$ cat config.mk
export PLATFORM = asap7
export DESIGN_NAME = constraint_sampler_flat
export DESIGN_NICKNAME = d
export VERILOG_FILES = /design/src/rtl/constraint_sampler_pkg.sv /design/src/rtl/constraint_sampler_if.sv /design/src/rtl/constraint_sampler_lfsr.sv /design/src/rtl/constraint_sampler.sv /design/src/flat_wrapper.sv
export SDC_FILE = /design/constraint.sdc
export NUM_CORES = 1
export LEC_CHECK = 0
export ABC_AREA = 1
export BUFFER_PORTS_ARGS = -buffer_cell BUFx2_ASAP7_75t_R
export CAP_MARGIN = 20
export CORE_ASPECT_RATIO = 0.75
export CORE_MARGIN = 1.2
export CORE_UTILIZATION = 40
export CORNER = TC
export CTS_BUF_LIST = BUFx16f_ASAP7_75t_R
export CTS_CLUSTER_DIAMETER = 10
export CTS_CLUSTER_SIZE = 30
export DETAILED_ROUTE_END_ITERATION = 7
export SLEW_MARGIN = 25
export SYNTH_ARGS = -nofsm -noshare
export SYNTH_HDL_FRONTEND = slang
export SYNTH_SLANG_ARGS = --single-unit
$ cat constraint.sdc
# times in ps, capacitances in fF
create_clock -name clk -period 650 [get_ports clk]
set_input_delay 130 -clock clk [delete_from_list [all_inputs] [get_ports clk]]
set_output_delay 130 -clock clk [all_outputs]
set_load 5 [all_outputs]
$ cat src/rtl/constraint_sampler_pkg.sv
// Shared types and constants for the constraint sampler.
// Holds the FSM state encoding and LFSR geometry.
package constraint_sampler_pkg;

  localparam int LFSR_W = 32;

  localparam logic [LFSR_W-1:0] LFSR_TAPS =
    32'h8020_0003;

  typedef enum logic [1:0] {
    ST_IDLE  = 2'd0,
    ST_CHECK = 2'd1,
    ST_HOLD  = 2'd2,
    ST_FAIL  = 2'd3
  } state_e;

  function automatic logic [LFSR_W-1:0] lfsr_adv(
    input logic [LFSR_W-1:0] s
  );
    return (s >> 1) ^ (s[0] ? LFSR_TAPS : '0);
  endfunction

endpackage

$ cat src/rtl/constraint_sampler_if.sv
// Valid/ready output channel carrying accepted candidates.
// The sampler drives the master side.
interface constraint_sampler_if #(
  parameter int WIDTH = 16
);

  logic             out_valid;
  logic             out_ready;
  logic [WIDTH-1:0] out_data;

  modport master (
    output out_valid,
    output out_data,
    input  out_ready
  );

  modport slave (
    input  out_valid,
    input  out_data,
    output out_ready
  );

endinterface

$ cat src/rtl/constraint_sampler_lfsr.sv
// 32-bit right-shifting Galois LFSR with seed load.
// A zero seed is replaced by 1 to keep the register live.
module sampler_lfsr
  import constraint_sampler_pkg::*;
#(
  parameter int                WIDTH = 16,
  parameter logic [LFSR_W-1:0] SEED  = 32'h1
) (
  input  logic              clk,
  input  logic              rst,
  input  logic              load,
  input  logic [LFSR_W-1:0] seed,
  input  logic              step,
  output logic [WIDTH-1:0]  next_cand
);

  logic [LFSR_W-1:0] lfsr;
  logic [LFSR_W-1:0] lfsr_nxt;

  assign lfsr_nxt  = lfsr_adv(lfsr);
  assign next_cand = lfsr_nxt[WIDTH-1:0];

  always_ff @(posedge clk) begin
    if (rst) begin
      lfsr <= SEED;
    end else if (load) begin
      lfsr <= (seed == '0) ? 32'h1 : seed;
    end else if (step) begin
      lfsr <= lfsr_nxt;
    end
  end

endmodule

$ cat src/rtl/constraint_sampler.sv
// Candidate generator driving a combinational constraint checker.
// Optional counters: define CONSTRAINT_SAMPLER_STATS_EN.
module constraint_sampler
  import constraint_sampler_pkg::*;
#(
  parameter int                WIDTH     = 16,
  parameter int                MAX_TRIES = 255,
  parameter logic [LFSR_W-1:0] SEED      = 32'h0000_0001,
  localparam int               TW        = $clog2(MAX_TRIES + 1)
) (
  input  logic                  clk,
  input  logic                  rst,
  input  logic                  start,
  input  logic                  seed_load,
  input  logic [31:0]           seed,
  output logic [WIDTH-1:0]      cand,
  input  logic                  sat,
  constraint_sampler_if.master  out,
  output logic                  busy,
  output logic                  fail,
  output logic [TW-1:0]         try_count,
  output logic [31:0]           acc_total,
  output logic [31:0]           rej_total
);

  localparam logic [TW-1:0] MAX_T = TW'(MAX_TRIES);

  state_e           state;
  logic [WIDTH-1:0] next_cand;
  logic             at_max;
  logic             is_idle;
  logic             is_check;
  logic             lfsr_load;
  logic             lfsr_step;

  assign is_idle   = (state == ST_IDLE);
  assign is_check  = (state == ST_CHECK);
  assign at_max    = (try_count == MAX_T);
  assign lfsr_load = is_idle && seed_load;
  // The LFSR advances exactly when a fresh candidate is loaded.
  assign lfsr_step = (is_idle && start && !seed_load) ||
                     (is_check && !sat && !at_max);

  sampler_lfsr #(
    .WIDTH (WIDTH),
    .SEED  (SEED)
  ) u_lfsr (
    .clk       (clk),
    .rst       (rst),
    .load      (lfsr_load),
    .seed      (seed),
    .step      (lfsr_step),
    .next_cand (next_cand)
  );

  always_ff @(posedge clk) begin
    if (rst) begin
      state         <= ST_IDLE;
      cand          <= '0;
      out.out_data  <= '0;
      out.out_valid <= 1'b0;
      busy          <= 1'b0;
      fail          <= 1'b0;
      try_count     <= '0;
    end else begin
      fail <= 1'b0;
      unique case (state)
        ST_IDLE: begin
          if (start && !seed_load) begin
            cand      <= next_cand;
            try_count <= TW'(1);
            busy      <= 1'b1;
            state     <= ST_CHECK;
          end
        end
        ST_CHECK: begin
          if (sat) begin
            out.out_data  <= cand;
            out.out_valid <= 1'b1;
            state         <= ST_HOLD;
          end else if (at_max) begin
            fail  <= 1'b1;
            state <= ST_FAIL;
          end else begin
            cand      <= next_cand;
            try_count <= try_count + 1'b1;
          end
        end
        ST_HOLD: begin
          if (out.out_ready) begin
            out.out_valid <= 1'b0;
            busy          <= 1'b0;
            state         <= ST_IDLE;
          end
        end
        ST_FAIL: begin
          busy  <= 1'b0;
          state <= ST_IDLE;
        end
        default: state <= ST_IDLE;
      endcase
    end
  end

`ifdef CONSTRAINT_SAMPLER_STATS_EN
  logic [31:0] acc_q;
  logic [31:0] rej_q;

  // Both counters stick at all-ones rather than wrapping.
  always_ff @(posedge clk) begin
    if (rst) begin
      acc_q <= '0;
      rej_q <= '0;
    end else if (is_check) begin
      if (sat && acc_q != '1) begin
        acc_q <= acc_q + 32'd1;
      end
      if (!sat && rej_q != '1) begin
        rej_q <= rej_q + 32'd1;
      end
    end
  end

  assign acc_total = acc_q;
  assign rej_total = rej_q;
`else
  assign acc_total = '0;
  assign rej_total = '0;
`endif

endmodule

$ cat src/flat_wrapper.sv
// flat-port wrapper written by rule: the top's interface ports become plain ports
module constraint_sampler_flat import constraint_sampler_pkg::*;
#(
  parameter int                WIDTH     = 16,
  parameter int                MAX_TRIES = 255,
  parameter logic [LFSR_W-1:0] SEED      = 32'h0000_0001,
  localparam int               TW        = $clog2(MAX_TRIES + 1)
)
  (clk, rst, start, seed_load, seed, cand, sat, busy, fail, try_count, acc_total, rej_total, out_out_valid, out_out_data, out_out_ready);
  constraint_sampler_if #(.WIDTH(WIDTH)) out_i ();
  input  logic clk;
  input  logic rst;
  input  logic start;
  input  logic seed_load;
  input  logic [31:0] seed;
  output logic [WIDTH-1:0] cand;
  input  logic sat;
  output logic busy;
  output logic fail;
  output logic [TW-1:0] try_count;
  output logic [31:0] acc_total;
  output logic [31:0] rej_total;
  output wire logic [$bits(out_i.out_valid)-1:0] out_out_valid;
  output wire logic [$bits(out_i.out_data)-1:0] out_out_data;
  input wire logic [$bits(out_i.out_ready)-1:0] out_out_ready;
  assign out_out_valid = out_i.out_valid;
  assign out_out_data = out_i.out_data;
  assign out_i.out_ready = out_out_ready;
  constraint_sampler #(.WIDTH(WIDTH), .MAX_TRIES(MAX_TRIES), .SEED(SEED)) u_core (.clk(clk), .rst(rst), .start(start), .seed_load(seed_load), .seed(seed), .cand(cand), .sat(sat), .out(out_i), .busy(busy), .fail(fail), .try_count(try_count), .acc_total(acc_total), .rej_total(rej_total));
endmodule
==> out/qor.yml, run 1 <==
outcome:
  outcome: "complete, no violations"
synthesis:
  async_reset_ff_share_pct: 0
  synthAdderAreaFrac_pct: 0
  synth_top_cell_area_share_pct: 33.5
  ys_warn_count: 1
  synth_most_common_cell: "NOR2x1"
  synth_xor_area_share_pct: 0.958
  syn_area_per_cell_sq_um: 0.114
  synth.distinct_cells: 26
  yosys-top-cells-count: "NOR2x1, BUFx2, NAND2x1"
  syn_area_sq_um: 67.0
  synth_area_leaders: "DFFHQNx1, NOR2x1, NAND2x1, BUFx2, AOI21x1"
  synthFlopType: "DFFHQNx1"
  yosys.area_share.simple_pct: 27.2
  synth-compound-area-share_pct: 22.3
  synth_seq_cells: 77
  synth_comb_area_leader: "simple AND/OR/NAND/NOR gates"
  synthCells: 588
  synth_top_area_cell: "DFFHQNx1"
  ys_seq_area_share_pct: 33.5
drt:
  via_per_inst: 5.98
  drt_iter0_markers: 142
  drc: 0
  vias: 4442
  wire_per_inst_microns: 1.76
  wirelength_microns: 1310
  dr.pass1.iters: 3
  ant_nets: 0
placement:
  placed_cells: 727
  port_buffers: 80
  dpl.hpwl_microns: 995
  gp_congestion: 0.528
sta:
  setup_viol: 0
  slew_viol_final: 0
  grt_setup_unrepaired: "no"
  fmax_mhz: 2890
  period_needed_ps: 346
  skew_ps: 3.67
  finalCritPeriodShare_pct: 53.2
  relSlewSlack_pct: 32.2
  final-hold-violation-count: 0
  worstMarginPinSlew_ps: 217
  fin_setup_tns_ps: 0
global_routing:
  grt_pass1_vias: 4265
  gr-total-overflow: 0
  grt_max_degree: 63
  grt_first_pass_wirelength_microns: 2060
  track_usage_pct: 6.89
clocking:
  cts.sinks: 77
  root_buffer: "BUFx16f"
  cts_setup_buffers: 0
  clkTransAtPathRegs_ps: 10
  clockBufferDepth: 2
  cts_hold_buf: 0
  cts_tree: "built"
  clock_latency_ps: 48
  cts_max_level: 3
  cts-resized-gates: 0
  cts_made_buffers: 9
setup_path:
  critPathMaxFanout: 62
  startpoint_type: "primary input"
  cp.required_ps: 684
  path_class: "in -> reg"
  end_kind: "flop"
  critPathArrivalTime_ps: 380
floorplanning:
  initial_utilization_pct: 41.7
  fp.dieH_microns: 13.6
  row_count: 40
  die_area_sq_um: 236
  core_sq_um: 160
  dieWidth_microns: 17.3
  io_pins: 145
min_path:
  hold_class: "reg -> reg"
power_and_ir_drop:
  leakage_nw: 64.8
  ir_drop_uv: 2950
  total_power_w: 0.000728
  power_density_mw_per_mm2: 9660
layout:
  drive_gt1_share_pct: 24.6
  antenna_cells: 0
  finalNetCount: 698
  n_fill_cell: 877
  final_cells: 743
  areaGrowthSynthToFinish_pct: 12.6
flow_run:
  maxCapViolCount: 0
## flip-flops by register name (all words and copies together) (netlist names)
| name | count |
|---|---|
| u_core.busy | 1 |
| u_core.cand | 16 |
| u_core.fail | 1 |
| u_core.out.out_data | 16 |
| u_core.out.out_valid | 1 |
| u_core.state | 2 |
| u_core.try_count | 8 |
| u_core.u_lfsr.lfsr | 32 |
## where the power goes
group / internal, W / switching, W
Clock: 0.000117 / 0.0000606
Sequential: 0.000205 / 0.0000180
Combinational: 0.000118 / 0.000209
Total: 0.000440 / 0.000288
## per-stage QoR
stage | utilization, % | cell area, sq um | setup slack [ps] | hold slack, ps
after CTS | 46.8 | 75.1 | 269 | 64.1
after detailed placement | 44.5 | 71.4 | 248 | 64.0
after floorplan | - | 69.7 | 345 | 61.1
after global placement | 44.1 | 70.8 | 253 | 62.9
after global routing | 47.0 | 75.4 | 289 | 66.5
final | 47.0 | 75.4 | 304 | 63.6
## path summary, 6_finish.rpt
| check | startpoint | end | slack, ps | cells after the start |
|---|---|---|---|---|
| min | u_core.try_count[7] | u_core.try_count[7] | 64 | 1 |
| min reg2reg | u_core.try_count[7] | u_core.try_count[7] | 64 | 1 |
| max reg2reg | u_core.state[1] | u_core.cand[13] | 308 | 7 |
| max | seed_load | u_core.u_lfsr.lfsr[19] | 304 | 8 |
## cell usage in the layout, fill, tap and decap left out, drive strengths merged
cell    Yosys  layout
AO21       35      35
NAND3       1       1
OR3         4       4
XOR2        4       4
OAI21      25      25
TIELO       1      64
DFFHQN     77      77
INV        73      76
AND3        2       2
BUF        91     100
OA21       36      36
OA211       1       1
OR2         1       1
AND2        5       5
AOI21      44      44
NOR3        1       1
NAND2      82      82
NOR2      105     105
## per-layer routing
layer | vias to the layer above | wire length, microns | track usage [%]
M6 | 0 | 0 | 0
M5 | 0 | 86 | 3.09
M7 | - | 0 | 0
M2 | 2285 | 588 | 16.6
M1 | 1830 | - | -
M4 | 85 | 116 | 3.14
M3 | 242 | 519 | 11.3
## area by class of cell
class,instances,area [sq um],share of cell area (%)
clock buffer,11,3.53,4.68
inverter,73,3.35,4.45
timing repair buffer,89,6.97,9.25
tie,64,2.80,3.71
sequential,77,22.5,29.8
tap,80,2.33,3.10
clock inverter,3,0.190,0.251
multi-input combinational,346,33.7,44.8
## worst max-delay path: stages
cell and delay (ps):
BUFx2 16, INVx1 18, NOR2x1 14, BUFx3 83
NOR2x1 40, AO21x1 32, NAND2x1 16, AOI21x1 12
## cell families after synthesis
group / count (synthesis)
and+or+nand+nor: 201
buffers and inverters: 164
AOI/OAI and AO/OA: 141
DFF: 77
xor gates and xnor gates: 4
other: 1
(Power assumes the default switching activity.)
==> inputs of run 2 (changes only) <==
Settings changed: PLACE_DENSITY set to 0.67.
Clock period 650 ps to 280 ps, I/O delays scaled along.
==> run 2 against run 1 <==
Compared with the run above:
- total power up 140%
- clock power rose to 2.7 times the previous value
- setup slack lost 290 ps
- non-clock buffer count grew 6
- sequential power increased by 130%
- sequential share of layout area is 0.71 points lower
- sequential cell count unchanged
- utilization grew 1.2 points
- via count increased by 1.2%
- count of clock-buffer cells in the layout grew 2
- die area is the same
==> out/qor.yml, run 2 (synthesis gave the netlist of run 1 again) <==
setup_path:
  reg2reg_from: "u_core.try_count[2]"
  cp_num_buf_inv: 2  # -1
  critPathMaxFanout: 32  # -48%
  r2r_slack_ps: 11  # -297 ps
  cp.required_ps: 319  # -366 ps
  startpoint: "u_core.try_count[2]"
  reg2reg_depth: 8  # +1
  startpoint_type: "flop"
  crit_slowest_cell: "DFFHQNx1"
  cp_top_family: "simple AND/OR/NAND/NOR gates"
  path_class: "reg -> reg"
  crit_chain: "INVx8 -> NAND2x2 -> NOR2x2 -> AOI21x1 -> NOR2x2 -> BUFx10 -> NAND2x1 -> AOI21x1"
  critPathArrivalTime_ps: 307  # -73 ps
  end_kind: "flop"
  cp_num_cells: 8  # unchanged
  crit_end: "u_core.u_lfsr.lfsr[18]"
  timing.rr.end: "u_core.u_lfsr.lfsr[18]"
  slowest_delay_ps: 78  # -5 ps
drt:
  m4RoutedLength_microns: 116  # unchanged
  dr.pass1.iters: 4  # +1
  drc: 0  # unchanged
  ant_nets: 0  # unchanged
  wire_per_inst_microns: 1.72  # -2.3%
  drt-m2-wl_microns: 582  # -1.0%
  m3_length_microns: 513  # -1.2%
  vias: 4497  # +1.2%
  via_per_inst: 5.99  # +0.16%
  drt_iter0_markers: 68  # -52%
  wirelength_microns: 1290  # -1.3%
placement:
  dpl.hpwl_microns: 1010  # +1.0%
  port_buffers: 80  # unchanged
  place_area_sq_um: 72.2  # +1.2%
  gp_congestion: 0.527  # -0.25%
floorplanning:
  dieWidth_microns: 17.3  # unchanged
  die_area_sq_um: 236  # unchanged
  initial_utilization_pct: 41.7  # unchanged
  row_count: 40  # unchanged
  core_sq_um: 160  # unchanged
  fp.dieH_microns: 13.6  # unchanged
  io_pins: 145  # unchanged
outcome:
  outcome: "complete, no violations"
sta:
  slew_viol_final: 0  # unchanged
  setup_viol: 0  # unchanged
  fin_setup_tns_ps: 0  # unchanged
  skew_ps: 4.27  # +0.600 ps
  hold-worst-slack_ps: 39.6  # -24.0 ps
  fmax_mhz: 3720
  worstMarginPinSlew_ps: 121  # -96.4 ps
  relSlewSlack_pct: 62.3  # +30 points
  grt_setup_unrepaired: "no"
  final-hold-violation-count: 0  # unchanged
  finalCritPeriodShare_pct: 96.0
  period_needed_ps: 269
clocking:
  clock_latency_ps: 48  # about the same
  cts_tree: "built"
  clkTransAtPathRegs_ps: 12  # +2 ps
  cts.sinks: 77  # unchanged
  clockBufferDepth: 2  # unchanged
  cts_made_buffers: 9  # unchanged
  root_buffer: "BUFx16f"
  cts_hold_buf: 0  # unchanged
  cts_max_level: 3  # unchanged
min_path:
  min_from: "out_out_ready"
  hold_class: "in -> reg"
  worst_hold_path.num_cells: 3  # +2
layout:
  finalNetCount: 704  # +0.86%
  mostFrequentLayoutCells: "NOR2x1, BUFx2, NAND2x1"
  drive_gt1_share_pct: 25.5  # +0.90 points
  top_register: "u_core.u_lfsr.lfsr"
  largest_register_ffs: 32  # unchanged
  n_fill_cell: 851  # -3.0%
  antenna_cells: 0  # unchanged
  top_regs: "u_core.u_lfsr.lfsr x32, u_core.cand x16, u_core.out.out_data x16"
  fin_area_sq_um: 77.2  # +2.5%
  areaGrowthSynthToFinish_pct: 15.3
  post-route-util_pct: 48.1  # +1.2 points
  final_common_cell: "NOR2x1"
global_routing:
  grt_max_degree: 38  # -40%
  track_usage_pct: 6.59  # -0.29 points
  gr-total-overflow: 0  # unchanged
  grt_pass1_vias: 4155  # -2.6%
  grt_first_pass_wirelength_microns: 2000  # -2.8%
power_and_ir_drop:
  leakage_nw: 67.2  # +3.6%
  ir_drop_uv: 8540  # +190%
  power_density_mw_per_mm2: 22700  # +140%
flow_run:
  maxCapViolCount: 0  # unchanged
[run 2: stage by stage]
stage          total power [W]  instances  worst slack, ps
3_3_place_gp           0.00128        734             16.6
4_1_cts                0.00177        750             8.18
5_1_grt                0.00181        751             1.33
3_5_place_dp           0.00128        734             10.6
6_report               0.00176        751             11.3
2_1_floorplan          0.00120        651             6.17
[run 2: metal layers]
metal / vias up / share of wire [%] / global-route usage (%)
M4: 86 / 9.0 / 2.60
M3: 263 / 40 / 10.9
M5: 0 / 6.3 / 2.81
M2: 2304 / 45 / 16.3
M7: - / 0 / 0
M6: 0 / 0 / 0
M1: 1844 / - / -
[run 2: area by class of cell]
cell class | count | area, sq um | share of cell area [%]
clock inverters | 3 | 0.758 | 0.982
flip-flops and latches | 77 | 22.5 | 29.1
well taps | 80 | 2.33 | 3.02
tie cells | 64 | 2.80 | 3.63
inverters | 73 | 3.35 | 4.34
repair buffers | 95 | 7.61 | 9.86
clock buffers | 13 | 4.17 | 5.40
multi-input cells | 346 | 33.7 | 43.7
[run 2: timing repair]
| action | 4_1_cts | 5_1_grt |
|---|---|---|
| resized for setup | 0 | 0 |
| setup buffers | 0 | 1 |
| setup endpoints to repair | 0 | 23 |
[run 2: power breakdown]
part	internal, W	leakage [nW]	switching (W)
Clock	0.000325	7.09	0.000159
Combinational	0.000269	43.0	0.000486
Sequential	0.000476	17.1	0.0000412
[run 2: how the worst min path moves through the flow]
| stage | endpoint | slack (ps) |
|---|---|---|
| after floorplan | u_core.try_count[0] | 61 |
| after global placement | u_core.try_count[0] | 63 |
| after detailed placement | u_core.try_count[7] | 64 |
| after CTS | u_core.out.out_valid | 40 |
| after global routing | u_core.out.out_valid | 40 |
| final | u_core.out.out_valid | 40 |
[run 2: tightest hold or removal path: cells and delay by family]
kind / cells / cell delay, ps
buffers and inverters: 1 / 15
AOI/OAI and AO/OA: 2 / 28
==> inputs of run 3 (changes only) <==
Settings changed: CAP_MARGIN 20 to 40, PLACE_DENSITY 0.67 to 0.77.
==> run 3 against run 2 <==
Compared with the run above:
- die area is the same
- count of clock-buffer cells in the layout shrank 4
- sequential power is essentially flat
- final cell count grew 0.27%
- total power shrank 5.4%
- critical path depth is the same
- sequential share of layout area grew 0.36 points
- combinational power grew 0.8%
- critical endpoint is now u_core.u_lfsr.lfsr[21]
==> out/qor.yml, run 3 (synthesis gave the netlist of run 1 again) <==
sta:
  hold-worst-slack_ps: 40.0  # +0.453 ps
  final-hold-violation-count: 0  # unchanged
  fmax_mhz: 3700  # -0.64%
  slew_viol_final: 0  # unchanged
  fin_setup_tns_ps: 0  # unchanged
  setup_viol: 0  # unchanged
  skew_ps: 4.55  # +0.275 ps
  finalCritPeriodShare_pct: 96.6  # +0.62 points
  fin_ws_ps: 9.56  # -1.74 ps
  relSlewSlack_pct: 63.4  # +1.1 points
  grt_setup_unrepaired: "no"
  period_needed_ps: 270  # +1.74 ps
  worstMarginPinSlew_ps: 117  # -3.55 ps
global_routing:
  track_usage_pct: 6.47  # -0.12 points
  grt_pass1_vias: 3977  # -4.3%
  grt_first_pass_wirelength_microns: 1970  # -1.5%
  grt_max_degree: 38  # unchanged
  gr-total-overflow: 0  # unchanged
clocking:
  clock_latency_ps: 48  # about the same
  cts.sinks: 77  # unchanged
  clkTransAtPathRegs_ps: 12  # about the same
  root_buffer: "BUFx16f"
  cts_made_buffers: 9  # unchanged
  cts_max_level: 3  # unchanged
  cts_tree: "built"
  clockBufferDepth: 2  # unchanged
layout:
  antenna_cells: 0  # unchanged
  mostFrequentLayoutCells: "NOR2x1, BUFx2, NAND2x1"
  finalNetCount: 706  # +0.28%
  areaGrowthSynthToFinish_pct: 14.0
  drive_gt1_share_pct: 25.9  # +0.37 points
  largest_register_ffs: 32  # unchanged
  n_fill_cell: 881  # +3.5%
  seqCellArea_sq_um: 22.5  # about the same
  final_common_cell: "NOR2x1"
  final_cells: 753  # +0.27%
  top_regs: "u_core.u_lfsr.lfsr x32, u_core.cand x16, u_core.out.out_data x16"
  top_register: "u_core.u_lfsr.lfsr"
  multi_input_area_sq_um: 33.7  # unchanged
drt:
  m3_length_microns: 472  # -8.0%
  ant_nets: 0  # unchanged
  wire_per_inst_microns: 1.67  # -3.1%
  dr.pass1.iters: 2  # -2
  drc: 0  # unchanged
  drt-m2-wl_microns: 566  # -2.7%
  wirelength_microns: 1260  # -2.9%
  m4RoutedLength_microns: 120  # +3.4%
  via_per_inst: 5.84  # -2.4%
  drt_iter0_markers: 116  # +71%
  vias: 4401  # -2.1%
setup_path:
  critPathMaxFanout: 36  # +13%
  path_class: "reg -> reg"
  startpoint_type: "flop"
  crit_slowest_cell: "DFFHQNx1"
  crit_chain: "BUFx3 -> NAND2x2 -> NOR2x1 -> BUFx6f -> AND2x2 -> AO21x1 -> NAND2x1 -> AOI21x1"
  end_kind: "flop"
  cp_num_buf_inv: 2  # unchanged
  cp.required_ps: 318  # about the same
  slowest_delay_ps: 57  # -21 ps
  cp_top_family: "simple AND/OR/NAND/NOR gates"
  critPathArrivalTime_ps: 308  # about the same
floorplanning:
  dieWidth_microns: 17.3  # unchanged
  fp.dieH_microns: 13.6  # unchanged
  row_count: 40  # unchanged
  core_sq_um: 160  # unchanged
  die_area_sq_um: 236  # unchanged
  io_pins: 145  # unchanged
  initial_utilization_pct: 41.7  # unchanged
power_and_ir_drop:
  clkPwrFrac_pct: 23.2  # -4.3 points
  total_power_w: 0.00166  # -5.4%
  power_density_mw_per_mm2: 21800  # -4.3%
  leakage_nw: 66.2  # -1.5%
  comb_power_share_pct: 45.8  # +2.8 points
  ir_drop_uv: 7940  # -6.9%
  p_sw_share_pct: 40.8  # +1.8 points
  power.switching_w: 0.000678  # -1.1%
  power_frac_seq_pct: 31.0  # +1.5 points
  p_int_w: 0.000983  # -8.2%
min_path:
  hold_class: "in -> reg"
placement:
  port_buffers: 80  # unchanged
  placed_cells: 734  # unchanged
  dpl.hpwl_microns: 980  # -2.6%
  gp_congestion: 0.522  # -0.82%
  pre_cts_slack_ps: 14.3  # +3.73 ps
outcome:
  outcome: "complete, no violations"
flow_run:
  maxCapViolCount: 0  # unchanged
[run 3: repair_timing]
| item | 4_1_cts | 5_1_grt |
|---|---|---|
| resized for setup | 0 | 1 |
| endpoints found under the setup margin | 0 | 16 |
| hold endpoints to repair | 0 | 0 |
| hold buffers | 0 | 0 |
| setup buffers | 0 | 3 |
[run 3: metrics by stage]
stage               cell area (sq um)  utilization, %
floorplan                        69.7               -
global placement                 72.3            45.1
global route                     76.3            47.6
detailed placement               72.3            45.1
finish                           76.3            47.6
CTS                              76.0            47.4
[run 3: path summary, 6_finish.rpt]
kind                  startpoint                      to  slack (ps)  cells after the start
min reg2reg  u_core.try_count[7]     u_core.try_count[7]          64                      1
max              u_core.state[1]  u_core.u_lfsr.lfsr[21]          10                      8
min                out_out_ready    u_core.out.out_valid          40                      3
max reg2reg      u_core.state[1]  u_core.u_lfsr.lfsr[21]          10                      8
[run 3: metal layers]
| metal | GRT usage (%) | vias up | part of all wire, % |
|---|---|---|---|
| M7 | 0 | - | 0 |
| M6 | 0 | 0 | 0 |
| M5 | 3.00 | 0 | 7.6 |
| M4 | 2.76 | 100 | 9.6 |
| M3 | 9.84 | 253 | 38 |
| M2 | 16.6 | 2200 | 45 |
| M1 | - | 1848 | - |
[run 3: layout make-up]
class                   count  share of cell area [%]
flip-flops and latches     77                    29.4
clock inverters             7                    1.09
clock buffers               9                    3.78
multi-input cells         346                    44.2
well taps                  80                    3.06
repair buffers             97                    10.4
inverters                  73                    4.39
tie cells                  64                    3.67
[run 3: worst min-delay path, stage by stage]
cell     delay [ps]
BUFx2            15
AO21x1           19
AOI21x1           9
[run 3: power by group through the flow]
stage	combinational [W]	clock (W)	sequential [W]
after floorplan	0.000677	0	0.000525
after global placement	0.000755	0	0.000525
after detailed placement	0.000757	0	0.000526
after CTS	0.000760	0.000389	0.000517
after global routing	0.000801	0.000401	0.000519
final	0.000761	0.000385	0.000516
